===== config.mk =====
export PLATFORM = asap7
export DESIGN_NAME = sva_thread_scheduler_flat
export DESIGN_NICKNAME = d
export VERILOG_FILES = /design/src/rtl/sva_sched_pkg.sv /design/src/rtl/sva_thread_scheduler_if.sv /design/src/rtl/sva_slot_pool.sv /design/src/rtl/sva_thread_scheduler.sv /design/src/flat_wrapper.sv
export SDC_FILE = /design/constraint.sdc
export NUM_CORES = 1
export LEC_CHECK = 0
export BUFFER_PORTS_ARGS = -buffer_cell BUFx2_ASAP7_75t_R
export CAP_MARGIN = 20
export CORE_ASPECT_RATIO = 0.6
export CORE_MARGIN = 1
export CORE_UTILIZATION = 60
export CORNER = TC
export DETAILED_ROUTE_END_ITERATION = 10
export GPL_ROUTABILITY_DRIVEN = 0
export PLACE_DENSITY = 0.82
export SLEW_MARGIN = 20
export SYNTH_ARGS = -nofsm -noshare
export SYNTH_HDL_FRONTEND = slang
export SYNTH_HIERARCHICAL = 1
export SYNTH_MINIMUM_KEEP_SIZE = 0
export SYNTH_SLANG_ARGS = --single-unit
export TNS_END_PERCENT = 5

===== constraint.sdc =====
# times in ps, capacitances in fF
create_clock -name sys_clk -period 720 [get_ports sys_clk]
set_input_delay 72 -clock sys_clk [delete_from_list [all_inputs] [get_ports sys_clk]]
set_output_delay 72 -clock sys_clk [all_outputs]
set_load 5 [all_outputs]

===== src/rtl/sva_sched_pkg.sv =====
// Shared definitions for the assertion-thread scheduler.
//   verdict_e      : evaluator verdict encoding (none / succ / fail / lazy_succ)
//   sched_state_e  : scheduler FSM states
//   sat_inc        : saturating increment for counters up to 64 bits wide
// The slot record {state, period} depends on module parameters, so it is
// declared inside sva_slot_pool, where those widths are known.
package sva_sched_pkg;

    typedef enum logic [1:0] {
        VERDICT_NONE = 2'b00,
        VERDICT_SUCC = 2'b01,
        VERDICT_FAIL = 2'b10,
        VERDICT_LAZY = 2'b11
    } verdict_e;

    typedef enum logic [1:0] {
        ST_IDLE,
        ST_SCAN,
        ST_EVAL,
        ST_DONE
    } sched_state_e;

    // Increment v, holding at the all-ones value of a w-bit counter.
    function automatic logic [63:0] sat_inc(input logic [63:0] v, input int unsigned w);
        logic [63:0] max_v;
        max_v = (w >= 64) ? '1 : ((64'd1 << w) - 64'd1);
        return (v >= max_v) ? v : v + 64'd1;
    endfunction

endpackage


===== src/rtl/sva_thread_scheduler_if.sv =====
// Request/acknowledge channel between the thread scheduler (master) and the
// external per-property next-state evaluator (slave).
//   eval_req / eval_state / eval_period : request and thread under evaluation
//   eval_ack / eval_next_state / eval_next_active / eval_verdict : result
interface sva_thread_scheduler_if #(
    parameter int STATE_W     = 32,
    parameter int TIMER_WIDTH = 8
);
    logic                   eval_req;
    logic [STATE_W-1:0]     eval_state;
    logic [TIMER_WIDTH-1:0] eval_period;
    logic                   eval_ack;
    logic [STATE_W-1:0]     eval_next_state;
    logic                   eval_next_active;
    logic [1:0]             eval_verdict;

    modport master (
        output eval_req, eval_state, eval_period,
        input  eval_ack, eval_next_state, eval_next_active, eval_verdict
    );

    modport slave (
        input  eval_req, eval_state, eval_period,
        output eval_ack, eval_next_state, eval_next_active, eval_verdict
    );
endinterface


===== src/rtl/sva_slot_pool.sv =====
// Packed pool of live thread slots.
//   clk_i, rst_i            : clock, synchronous active-high reset
//   clr_i                   : start of round, rewind the write pointer
//   rd_idx_i                : read pointer; rd_state_o/rd_period_o return slot[rd]
//   wr_en_i, wr_state_i,
//   wr_period_i             : append a surviving thread at slot[wr]
//   spawning_i              : current write belongs to the newly spawned thread
//   wr_cnt_o                : threads written so far this round
//   overflow_o              : sticky, a spawned thread found the pool full
// Survivors are rewritten in order at wr <= rd, so the pool stays packed in
// place without a separate compaction pass.
module sva_slot_pool #(
    parameter int NUM_SLOTS   = 4,
    parameter int STATE_W     = 32,
    parameter int TIMER_WIDTH = 8
) (
    input  logic                             clk_i,
    input  logic                             rst_i,
    input  logic                             clr_i,
    input  logic [$clog2(NUM_SLOTS+1)-1:0]   rd_idx_i,
    output logic [STATE_W-1:0]               rd_state_o,
    output logic [TIMER_WIDTH-1:0]           rd_period_o,
    input  logic                             wr_en_i,
    input  logic [STATE_W-1:0]               wr_state_i,
    input  logic [TIMER_WIDTH-1:0]           wr_period_i,
    input  logic                             spawning_i,
    output logic [$clog2(NUM_SLOTS+1)-1:0]   wr_cnt_o,
    output logic                             overflow_o
);
    localparam int CIW = $clog2(NUM_SLOTS + 1);

    typedef struct packed {
        logic [STATE_W-1:0]     state;
        logic [TIMER_WIDTH-1:0] period;
    } slot_t;

    slot_t          slots_q [NUM_SLOTS];
    slot_t          slots_d [NUM_SLOTS];
    logic [CIW-1:0] wr_q, wr_d;
    logic           ovf_q, ovf_d;
    logic           full;
    slot_t          rd_slot;

    always_comb begin
        slots_d = slots_q;
        wr_d    = wr_q;
        ovf_d   = ovf_q;
        full    = (wr_q == CIW'(NUM_SLOTS));
        if (clr_i) begin
            wr_d = '0;
        end else if (wr_en_i) begin
            if (!full) begin
                for (int unsigned i = 0; i < NUM_SLOTS; i++) begin
                    if (wr_q == CIW'(i)) begin
                        slots_d[i] = '{state: wr_state_i, period: wr_period_i};
                    end
                end
                wr_d = wr_q + CIW'(1);
            end else if (spawning_i) begin
                ovf_d = 1'b1;
            end
        end
    end

    always_comb begin
        rd_slot = '0;
        for (int unsigned i = 0; i < NUM_SLOTS; i++) begin
            if (rd_idx_i == CIW'(i)) begin
                rd_slot = slots_q[i];
            end
        end
    end

    always_ff @(posedge clk_i) begin
        if (rst_i) begin
            wr_q  <= '0;
            ovf_q <= 1'b0;
            for (int unsigned i = 0; i < NUM_SLOTS; i++) begin
                slots_q[i] <= '0;
            end
        end else begin
            wr_q    <= wr_d;
            ovf_q   <= ovf_d;
            slots_q <= slots_d;
        end
    end

    assign rd_state_o  = rd_slot.state;
    assign rd_period_o = rd_slot.period;
    assign wr_cnt_o    = wr_q;
    assign overflow_o  = ovf_q;
endmodule


===== src/rtl/sva_thread_scheduler.sv =====
// Schedules concurrent assertion-thread instances for one SVA checker FSM.
// Each gclk_tick starts a round: every live thread is sent through the
// external evaluator in slot order, then one new thread is spawned from
// START_STATE; retired threads drop out of the pool as the round proceeds.
//   sys_clk, sys_rst        : clock, synchronous active-high reset
//   gclk_tick, timer_in     : round trigger and its user-clock timestamp
//   ev (master)             : evaluator request/acknowledge channel
//   busy, round_done        : round in progress / end-of-round pulse
//   live_cnt                : live threads after the last round
//   succ/fail/lazy_cnt      : saturating verdict counters
//   overflow, tick_overrun  : sticky error flags
module sva_thread_scheduler
    import sva_sched_pkg::*;
#(
    parameter int NUM_SLOTS   = 4,
    parameter int STATE_W     = 32,
    parameter int TIMER_WIDTH = 8,
    parameter int START_STATE = 0,
    parameter int CNT_W       = 16
) (
    input  logic                           sys_clk,
    input  logic                           sys_rst,
    input  logic                           gclk_tick,
    input  logic [TIMER_WIDTH-1:0]         timer_in,
    sva_thread_scheduler_if.master         ev,
    output logic                           busy,
    output logic                           round_done,
    output logic [$clog2(NUM_SLOTS+1)-1:0] live_cnt,
    output logic [CNT_W-1:0]               succ_cnt,
    output logic [CNT_W-1:0]               fail_cnt,
    output logic [CNT_W-1:0]               lazy_cnt,
    output logic                           overflow,
    output logic                           tick_overrun
);
    localparam int LW = $clog2(NUM_SLOTS + 1);

    sched_state_e           state_q, state_d;
    logic [LW-1:0]          rd_q, rd_d;
    logic [LW-1:0]          live_q, live_d;
    logic [TIMER_WIDTH-1:0] spawn_period_q, spawn_period_d;
    logic                   spawning_q, spawning_d;
    logic                   eval_req_q, eval_req_d;
    logic [STATE_W-1:0]     eval_state_q, eval_state_d;
    logic [TIMER_WIDTH-1:0] eval_period_q, eval_period_d;
    logic                   busy_q, busy_d;
    logic                   round_done_q, round_done_d;
    logic                   overrun_q, overrun_d;
    logic [CNT_W-1:0]       succ_q, succ_d, fail_q, fail_d, lazy_q, lazy_d;

    logic                   pool_clr, pool_wr_en;
    logic [STATE_W-1:0]     pool_rd_state;
    logic [TIMER_WIDTH-1:0] pool_rd_period;
    logic [LW-1:0]          pool_wr_cnt;

    sva_slot_pool #(
        .NUM_SLOTS   (NUM_SLOTS),
        .STATE_W     (STATE_W),
        .TIMER_WIDTH (TIMER_WIDTH)
    ) u_pool (
        .clk_i       (sys_clk),
        .rst_i       (sys_rst),
        .clr_i       (pool_clr),
        .rd_idx_i    (rd_q),
        .rd_state_o  (pool_rd_state),
        .rd_period_o (pool_rd_period),
        .wr_en_i     (pool_wr_en),
        .wr_state_i  (ev.eval_next_state),
        .wr_period_i (eval_period_q),
        .spawning_i  (spawning_q),
        .wr_cnt_o    (pool_wr_cnt),
        .overflow_o  (overflow)
    );

    always_comb begin
        state_d        = state_q;
        rd_d           = rd_q;
        live_d         = live_q;
        spawn_period_d = spawn_period_q;
        spawning_d     = spawning_q;
        eval_req_d     = eval_req_q;
        eval_state_d   = eval_state_q;
        eval_period_d  = eval_period_q;
        round_done_d   = 1'b0;
        succ_d         = succ_q;
        fail_d         = fail_q;
        lazy_d         = lazy_q;
        pool_clr       = 1'b0;
        pool_wr_en     = 1'b0;
        // A tick is only accepted in IDLE; anywhere else, DONE included, it is lost.
        overrun_d      = overrun_q | (gclk_tick && (state_q != ST_IDLE));

        case (state_q)
            ST_IDLE: begin
                if (gclk_tick) begin
                    spawn_period_d = timer_in;
                    rd_d           = '0;
                    spawning_d     = 1'b0;
                    pool_clr       = 1'b1;
                    state_d        = ST_SCAN;
                end
            end
            ST_SCAN: begin
                if (rd_q < live_q) begin
                    eval_state_d  = pool_rd_state;
                    eval_period_d = pool_rd_period;
                end else begin
                    eval_state_d  = STATE_W'(START_STATE);
                    eval_period_d = spawn_period_q;
                    spawning_d    = 1'b1;
                end
                eval_req_d = 1'b1;
                state_d    = ST_EVAL;
            end
            ST_EVAL: begin
                if (ev.eval_ack) begin
                    pool_wr_en = ev.eval_next_active;
                    case (verdict_e'(ev.eval_verdict))
                        VERDICT_SUCC: succ_d = CNT_W'(sat_inc(64'(succ_q), CNT_W));
                        VERDICT_FAIL: fail_d = CNT_W'(sat_inc(64'(fail_q), CNT_W));
                        VERDICT_LAZY: lazy_d = CNT_W'(sat_inc(64'(lazy_q), CNT_W));
                        default:      ;
                    endcase
                    eval_req_d = 1'b0;
                    if (spawning_q) begin
                        round_done_d = 1'b1;
                        state_d      = ST_DONE;
                    end else begin
                        rd_d    = rd_q + LW'(1);
                        state_d = ST_SCAN;
                    end
                end
            end
            ST_DONE: begin
                live_d  = pool_wr_cnt;
                state_d = ST_IDLE;
            end
            default: state_d = ST_IDLE;
        endcase

        busy_d = (state_d != ST_IDLE);
    end

    always_ff @(posedge sys_clk) begin
        if (sys_rst) begin
            state_q        <= ST_IDLE;
            rd_q           <= '0;
            live_q         <= '0;
            spawn_period_q <= '0;
            spawning_q     <= 1'b0;
            eval_req_q     <= 1'b0;
            eval_state_q   <= '0;
            eval_period_q  <= '0;
            busy_q         <= 1'b0;
            round_done_q   <= 1'b0;
            overrun_q      <= 1'b0;
            succ_q         <= '0;
            fail_q         <= '0;
            lazy_q         <= '0;
        end else begin
            state_q        <= state_d;
            rd_q           <= rd_d;
            live_q         <= live_d;
            spawn_period_q <= spawn_period_d;
            spawning_q     <= spawning_d;
            eval_req_q     <= eval_req_d;
            eval_state_q   <= eval_state_d;
            eval_period_q  <= eval_period_d;
            busy_q         <= busy_d;
            round_done_q   <= round_done_d;
            overrun_q      <= overrun_d;
            succ_q         <= succ_d;
            fail_q         <= fail_d;
            lazy_q         <= lazy_d;
        end
    end

    assign ev.eval_req    = eval_req_q;
    assign ev.eval_state  = eval_state_q;
    assign ev.eval_period = eval_period_q;
    assign busy           = busy_q;
    assign round_done     = round_done_q;
    assign live_cnt       = live_q;
    assign succ_cnt       = succ_q;
    assign fail_cnt       = fail_q;
    assign lazy_cnt       = lazy_q;
    assign tick_overrun   = overrun_q;
endmodule


===== src/flat_wrapper.sv =====
// flat-port wrapper written by rule: the top's interface ports become plain ports
module sva_thread_scheduler_flat import sva_sched_pkg::*;
#(
    parameter int NUM_SLOTS   = 4,
    parameter int STATE_W     = 32,
    parameter int TIMER_WIDTH = 8,
    parameter int START_STATE = 0,
    parameter int CNT_W       = 16
)
  (sys_clk, sys_rst, gclk_tick, timer_in, busy, round_done, live_cnt, succ_cnt, fail_cnt, lazy_cnt, overflow, tick_overrun, ev_eval_req, ev_eval_state, ev_eval_period, ev_eval_ack, ev_eval_next_state, ev_eval_next_active, ev_eval_verdict);
  sva_thread_scheduler_if #(.STATE_W(STATE_W), .TIMER_WIDTH(TIMER_WIDTH)) ev_i ();
  input  logic sys_clk;
  input  logic sys_rst;
  input  logic gclk_tick;
  input  logic [TIMER_WIDTH-1:0] timer_in;
  output logic busy;
  output logic round_done;
  output logic [$clog2(NUM_SLOTS+1)-1:0] live_cnt;
  output logic [CNT_W-1:0] succ_cnt;
  output logic [CNT_W-1:0] fail_cnt;
  output logic [CNT_W-1:0] lazy_cnt;
  output logic overflow;
  output logic tick_overrun;
  output wire logic [$bits(ev_i.eval_req)-1:0] ev_eval_req;
  output wire logic [$bits(ev_i.eval_state)-1:0] ev_eval_state;
  output wire logic [$bits(ev_i.eval_period)-1:0] ev_eval_period;
  input wire logic [$bits(ev_i.eval_ack)-1:0] ev_eval_ack;
  input wire logic [$bits(ev_i.eval_next_state)-1:0] ev_eval_next_state;
  input wire logic [$bits(ev_i.eval_next_active)-1:0] ev_eval_next_active;
  input wire logic [$bits(ev_i.eval_verdict)-1:0] ev_eval_verdict;
  assign ev_eval_req = ev_i.eval_req;
  assign ev_eval_state = ev_i.eval_state;
  assign ev_eval_period = ev_i.eval_period;
  assign ev_i.eval_ack = ev_eval_ack;
  assign ev_i.eval_next_state = ev_eval_next_state;
  assign ev_i.eval_next_active = ev_eval_next_active;
  assign ev_i.eval_verdict = ev_eval_verdict;
  sva_thread_scheduler #(.NUM_SLOTS(NUM_SLOTS), .STATE_W(STATE_W), .TIMER_WIDTH(TIMER_WIDTH), .START_STATE(START_STATE), .CNT_W(CNT_W)) u_core (.sys_clk(sys_clk), .sys_rst(sys_rst), .gclk_tick(gclk_tick), .timer_in(timer_in), .ev(ev_i), .busy(busy), .round_done(round_done), .live_cnt(live_cnt), .succ_cnt(succ_cnt), .fail_cnt(fail_cnt), .lazy_cnt(lazy_cnt), .overflow(overflow), .tick_overrun(tick_overrun));
endmodule

# Word level (Yosys, flattened, before mapping)
# Index checks and enable logic that the tools add are counted.
[classes]
n_addsub = 5
multipliers = 0
div_mod_pow = 0
n_lt_le_gt_ge = 4
eq_ne = 17
shifts = 0
muxes = 24
n_bitwise = 8
reduce_logical = 24
[ops]
columns = ["cell", "count"]
rows = [
  ["40-bit 2-to-1 mux", 4],
  ["16-bit by 1-bit adder with 16-bit output, second input constant", 3],
  ["16-bit >= comparator, second input constant", 3],
  ["4-bit AND reduction", 9],
  ["32-bit 2-to-1 mux", 1],
  ["3-bit by 2-bit == test with 1-bit output, second input constant", 4],
  ["2-bit nonzero test", 5],
  ["3-bit 2-to-1 mux", 3],
  ["2-bit == test, second input constant", 4],
  ["1-bit 2-to-1 mux", 8],
  ["8-bit 2-to-1 mux", 1],
  ["2-bit inequality test, second input constant", 4],
  ["2-bit one-hot mux with 4 select lines", 1],
  ["1-bit inverter", 7],
  ["3-bit by 1-bit adder with 3-bit output, second input constant", 2],
  ["3-bit by 1-bit == test with 1-bit output, second input constant", 2],
  ["3-bit logical NOT", 2],
  ["2-bit 2-to-1 mux", 3],
  ["3-bit one-hot mux with 2 select lines", 1],
  ["2-bit AND reduction", 3],
  ["2-bit by 1-bit == test with 1-bit output, second input constant", 2],
  ["1-bit one-hot mux with 2 select lines", 2],
  ["3-bit == test, second input constant", 1],
  ["3-bit < comparator", 1],
  ["other kinds (6)", 6],
]
[totals]
reg_bits = 273
latchBits = 0
mem_bits_rw = 0
rom_bits = 0
inputBits = 47
memories = 0

# Longest topological paths before layout
[depth]
ltp_word = 6
mapped_depth = 9
mapped_depth_nobuf = 6

# Cells and area by module
# The synthesis kept the hierarchy.
[modules_own_cells]
columns = ["mod", "n_inst", "cells_each", "area_each_um2", "seq_area_each_um2"]
rows = [
  ["sva_slot_pool", 1, 739, 117.631, 47.822],
  ["sva_thread_scheduler", 1, 606, 75.145, 31.784],
]

# Worst setup path before layout
# No wires, ideal clock.
[synth_path]
path_kind = "register to register"
startpoint = "register u_core.state_q[1]"
endpoint = "register u_core/u_pool/slots_q[39] (netlist bit)"
setup_ps = 20.6
t_arrival_ps = 314.5
required_ps = 699.4
slack_ps = 384.9
path_stages_with_launch = 8
path_cell_list = "DFFHQNx1 > INVx1 > AND3x1 > AND2x2 > INVx2 > OR5x2 > BUFx6f > AOI221x1"
[synth_via]
elab_cells_between_ends = 6
[synth_lines]
columns = ["item", "line_no", "text"]
rows = [
  ["start: declaration", "sva_thread_scheduler.sv:37", "sched_state_e state_q, state_d;"],
  ["start signal: assignment", "sva_thread_scheduler.sv:160", "state_q <= state_d;"],
  ["2-bit == test", "sva_thread_scheduler.sv:92", "case (state_q)"],
  ["1-bit 2-to-1 mux", "sva_thread_scheduler.sv:92", ""],
  ["net u_core.pool_wr_en", "sva_thread_scheduler.sv:50", "logic pool_clr, pool_wr_en;"],
  ["4-bit AND reduction (no source line)", "--", ""],
  ["end signal: assignment", "sva_slot_pool.sv:84", "slots_q <= slots_d;"],
  ["end: declaration", "sva_slot_pool.sv:37", "slot_t slots_q [NUM_SLOTS];"],
]
# The timed path passes the listed nets, and every way through them passes these cells.
# A chain may end at the register's enable or synchronous reset.

# Worst setup path after layout
[layout_path]
startpoint = "register u_core.state_q[1]"
endpoint = "register u_core/u_pool/slots_q[1] (netlist bit)"
[layout_via]
elab_chain_cells = 4
elab_cells_between_ends = 6
[layout_lines]
columns = ["item", "line_no"]
rows = [
  ["2-bit logical NOT", "sva_thread_scheduler.sv:92"],
  ["1-bit 2-to-1 mux", "sva_thread_scheduler.sv:92"],
  ["net u_core.pool_clr", "sva_thread_scheduler.sv:50"],
  ["1-bit inverter (no source line)", "--"],
  ["4-bit AND reduction (no source line)", "--"],
]
# The timed path passes the listed nets, and every way through them passes these cells.

==> impl_metrics.csv <==
group,metric,value,unit
run_status,status,"completed",
placement,dp_slack,267,ps
logic_synthesis,synthXorXnorAreaFrac,1.25,%
finish,layout_common_cells,"DFFHQNx1, INVx1, AOI221x1",
logic_synthesis,synthTopCellsByArea,"DFFHQNx1, AOI221x1, INVx1",
logic_synthesis,yosysSeqAreaShare,41.3,%
logic_synthesis,synth_seq_cells,273,
logic_synthesis,synthCells,1345,
detailed_routing,drt_wl_total,4.03,mm
global_routing,grt_max_degree,173,
setup_path,worstPathArrival,528,ps
logic_synthesis,syn-num-nets,1392,
worst_hold_path,hold_class,"in2reg",
setup_path,r2r-start,"u_core/state_q[1]",
sta,finalCriticalPeriod,468,ps
placement,placedInstanceArea,197,um2
power_and_ir_drop,vdd_ir_drop_max,1.95,mV
logic_synthesis,synthAdderAreaFrac,0,%
clocking,cts.sinks,273,
setup_path,slowest_delay,146,ps
logic_synthesis,syn_area,193,um2
sta,setup_viol,0,
clocking,cts_tree,"built",
floorplanning,core.rowCount,51,
detailed_routing,routedWlPerCell,2.67,um
setup_path,cp.depth,5,
setup_path,endpoint_kind,"flip-flop",
power_and_ir_drop,power_density,4080,nW/um2
finish,final_common_cell,"DFFHQNx1",
logic_synthesis,yosys_warnings,34,
setup_path,required,780,ps
clocking,cts-buffers-inserted,15,
finish,nets,1447,
setup_path,cp_num_buf_inv,2,
logic_synthesis,yosys.cell_types.count,40,
setup_path,crit_family,"simple AND/OR/NAND/NOR gates",
finish,syn_to_final_growth,5.85,%
floorplanning,die-area,399,um2
detailed_routing,viasPerCell,8.59,
global_routing,overflow,0,
floorplanning,ios,143,
sta,worstMarginPinSlew,227,ps
sta,fin_worst_skew,7.92,ps
sta,setup_ws,252,ps
power_and_ir_drop,seqPwrFrac,55.2,%
global_routing,grt.total_usage,11.9,%
setup_path,r2r_setup_slack,252,ps
placement,port_buffers,142,
logic_synthesis,avgSynthCellArea,0.143,um2
clocking,path_clk_slew,19,ps
job,cap_violations,0,
sta,period_share,65.0,%
sta,finalMaxSlewViolations,0,
logic_synthesis,synth_top_cell_by_area,"DFFHQNx1",
sta,fin_tns_setup,0,ps
power_and_ir_drop,switching_share,24.3,%
finish,diodes,0,
clocking,clkLatencyLatePin,83,ps
global_routing,grt_pass1_wl,6.18,mm
sta,max_freq,2140,MHz
setup_path,reg2reg_depth,5,
detailed_routing,drc_errors,0,
floorplanning,coreArea,318,um2
finish,post-route-util,64.1,%
clocking,htreeDepth,1,
power_and_ir_drop,leakagePower,0.182,uW
setup_path,crit_fanout,40,
clocking,clockRootBuffer,"BUFx8",
detailed_routing,drt_iter0_markers,348,
clocking,cts_setup_buffers,0,
setup_path,critical_path.startpoint,"u_core/state_q[1]",
power_and_ir_drop,p_int,631,uW
floorplanning,chipWidth,25.1,um
power_and_ir_drop,switchingPower,202,uW
setup_path,critPathSlowestCell,"OR5x2",
global_routing,first_global_vias,11600,
logic_synthesis,synth_comb_area_leader,"compound AO/OA/AOI/OAI gates",
logic_synthesis,synth_compound_area_share,30.9,%
finish,drive_gt1_share,28.8,%
finish,fin_area,204,um2
placement,dp_hpwl,2.41,mm
clocking,hold_buffers,0,
logic_synthesis,synth_top_area_share,41.3,%
logic_synthesis,synth-simple-area-share,15.5,%
sta,hold_violations,0,
setup_path,r2r_end,"u_core/u_pool/slots_q[1]",
detailed_routing,via_count,13000,
power_and_ir_drop,p_clk_share,37.2,%
sta,hold_slack,9.05,ps
clocking,cts_resized,0,
setup_path,critical_path_class,"reg2reg",
sta,relSlewSlack,29.1,%
setup_path,worstPathCellList,"INVx1 > OR3x1 > INVx2 > OR5x2 > AOI221x1",
setup_path,setup.worst_path.end,"u_core/u_pool/slots_q[1]",
sta,rsz0062_at_grt,"no",
setup_path,crit_path_start_kind,"flip-flop",
detailed_routing,antenna_left,0,
floorplanning,die_height,15.9,um
clocking,ctsLongestPathBuffers,3,
floorplanning,start_util,60.6,%
power_and_ir_drop,pwr-share-comb,7.6,%
detailed_routing,first_pass_iters,4,
==> metal layers <==
metal / vias to the layer above / part of all wire, % / wire length [um] / track usage [%]
M5: 0 / 3.4 / 136 / 1.96
M1: 4886 / - / - / -
M3: 866 / 45 / 1800 / 22.7
M4: 146 / 12 / 476 / 3.19
M7: - / 0 / 0 / 0
M2: 7062 / 40 / 1620 / 30.1
M6: 0 / 0 / 0 / 0
==> layout make-up <==
class                   count  area (um2)
repair buffers            155        12.9
clock inverters             5       0.671
well taps                 102        2.97
clock buffers              19        5.07
multi-input cells         711        91.9
fillers                  1499         114
flip-flops and latches    273        79.6
inverters                 244        10.8
==> synthesized netlist by cell type (all sizes together) <==
master,number
OA211,25
AND3,93
AO222,40
XNOR2,15
OAI22,34
BUF,117
NAND2,22
AOI211,3
AOI21,6
AND2,54
AND4,8
OR3,14
NAND3,1
DFFHQN,273
NOR2,76
OA21,64
AO21,30
AOI221,161
OR4,15
AO31,1
INV,244
NOR3,8
AND5,7
OAI21,8
OR5,11
OR2,13
OA22,1
AO22,1
==> kinds of logic (layout without fill, tap and decap cells) <==
group / Yosys count / count (layout)
AO/OA/AOI/OAI: 374 / 374
XOR/XNOR: 15 / 15
buffers and inverters: 361 / 423
flip-flops: 273 / 273
AND/OR/NAND/NOR: 322 / 322
==> power groups by stage <==
stage	clock [uW]	combinational [uW]	sequential [uW]
after floorplan	0	50.2	476
after global placement	0	60.1	476
after detailed placement	0	60.6	476
after CTS	310	60.8	461
after global routing	323	66.3	458
final	310	63.6	459
==> registers in the layout (all words and copies together) (netlist names) <==
name	count
u_core/u_pool/slots_q	160
u_core/ev.eval_state	32
u_core/fail_cnt	16
u_core/lazy_cnt	16
u_core/succ_cnt	16
u_core/ev.eval_period	8
u_core/spawn_period_q	8
u_core/live_cnt	3
u_core/rd_q	3
u_core/u_pool/wr_cnt_o	3
u_core/state_q	2
u_core/busy	1
u_core/ev.eval_req	1
u_core/round_done	1
u_core/spawning_q	1
u_core/tick_overrun	1
u_core/u_pool/overflow_o	1
==> through the flow <==
stage / power, uW / std cells
3_5_place_dp: 537 / 1481
2_1_floorplan: 526 / 1345
5_1_grt: 847 / 1509
3_3_place_gp: 536 / 1481
6_report: 833 / 1509
4_1_cts: 831 / 1505
==> how the worst min path moves through the flow <==
stage,start,to,slack [ps],cells past startpoint
2_1_floorplan,u_core/u_pool/overflow_o,u_core/u_pool/overflow_o,52,1
3_3_place_gp,u_core/u_pool/overflow_o,u_core/u_pool/overflow_o,54,1
3_5_place_dp,u_core/u_pool/overflow_o,u_core/u_pool/overflow_o,54,1
4_1_cts,sys_rst,u_core/succ_cnt[15],7,2
5_1_grt,sys_rst,u_core/succ_cnt[15],4,2
6_report,sys_rst,u_core/succ_cnt[15],9,2
Note: power is estimated with default switching activity, not from simulation.
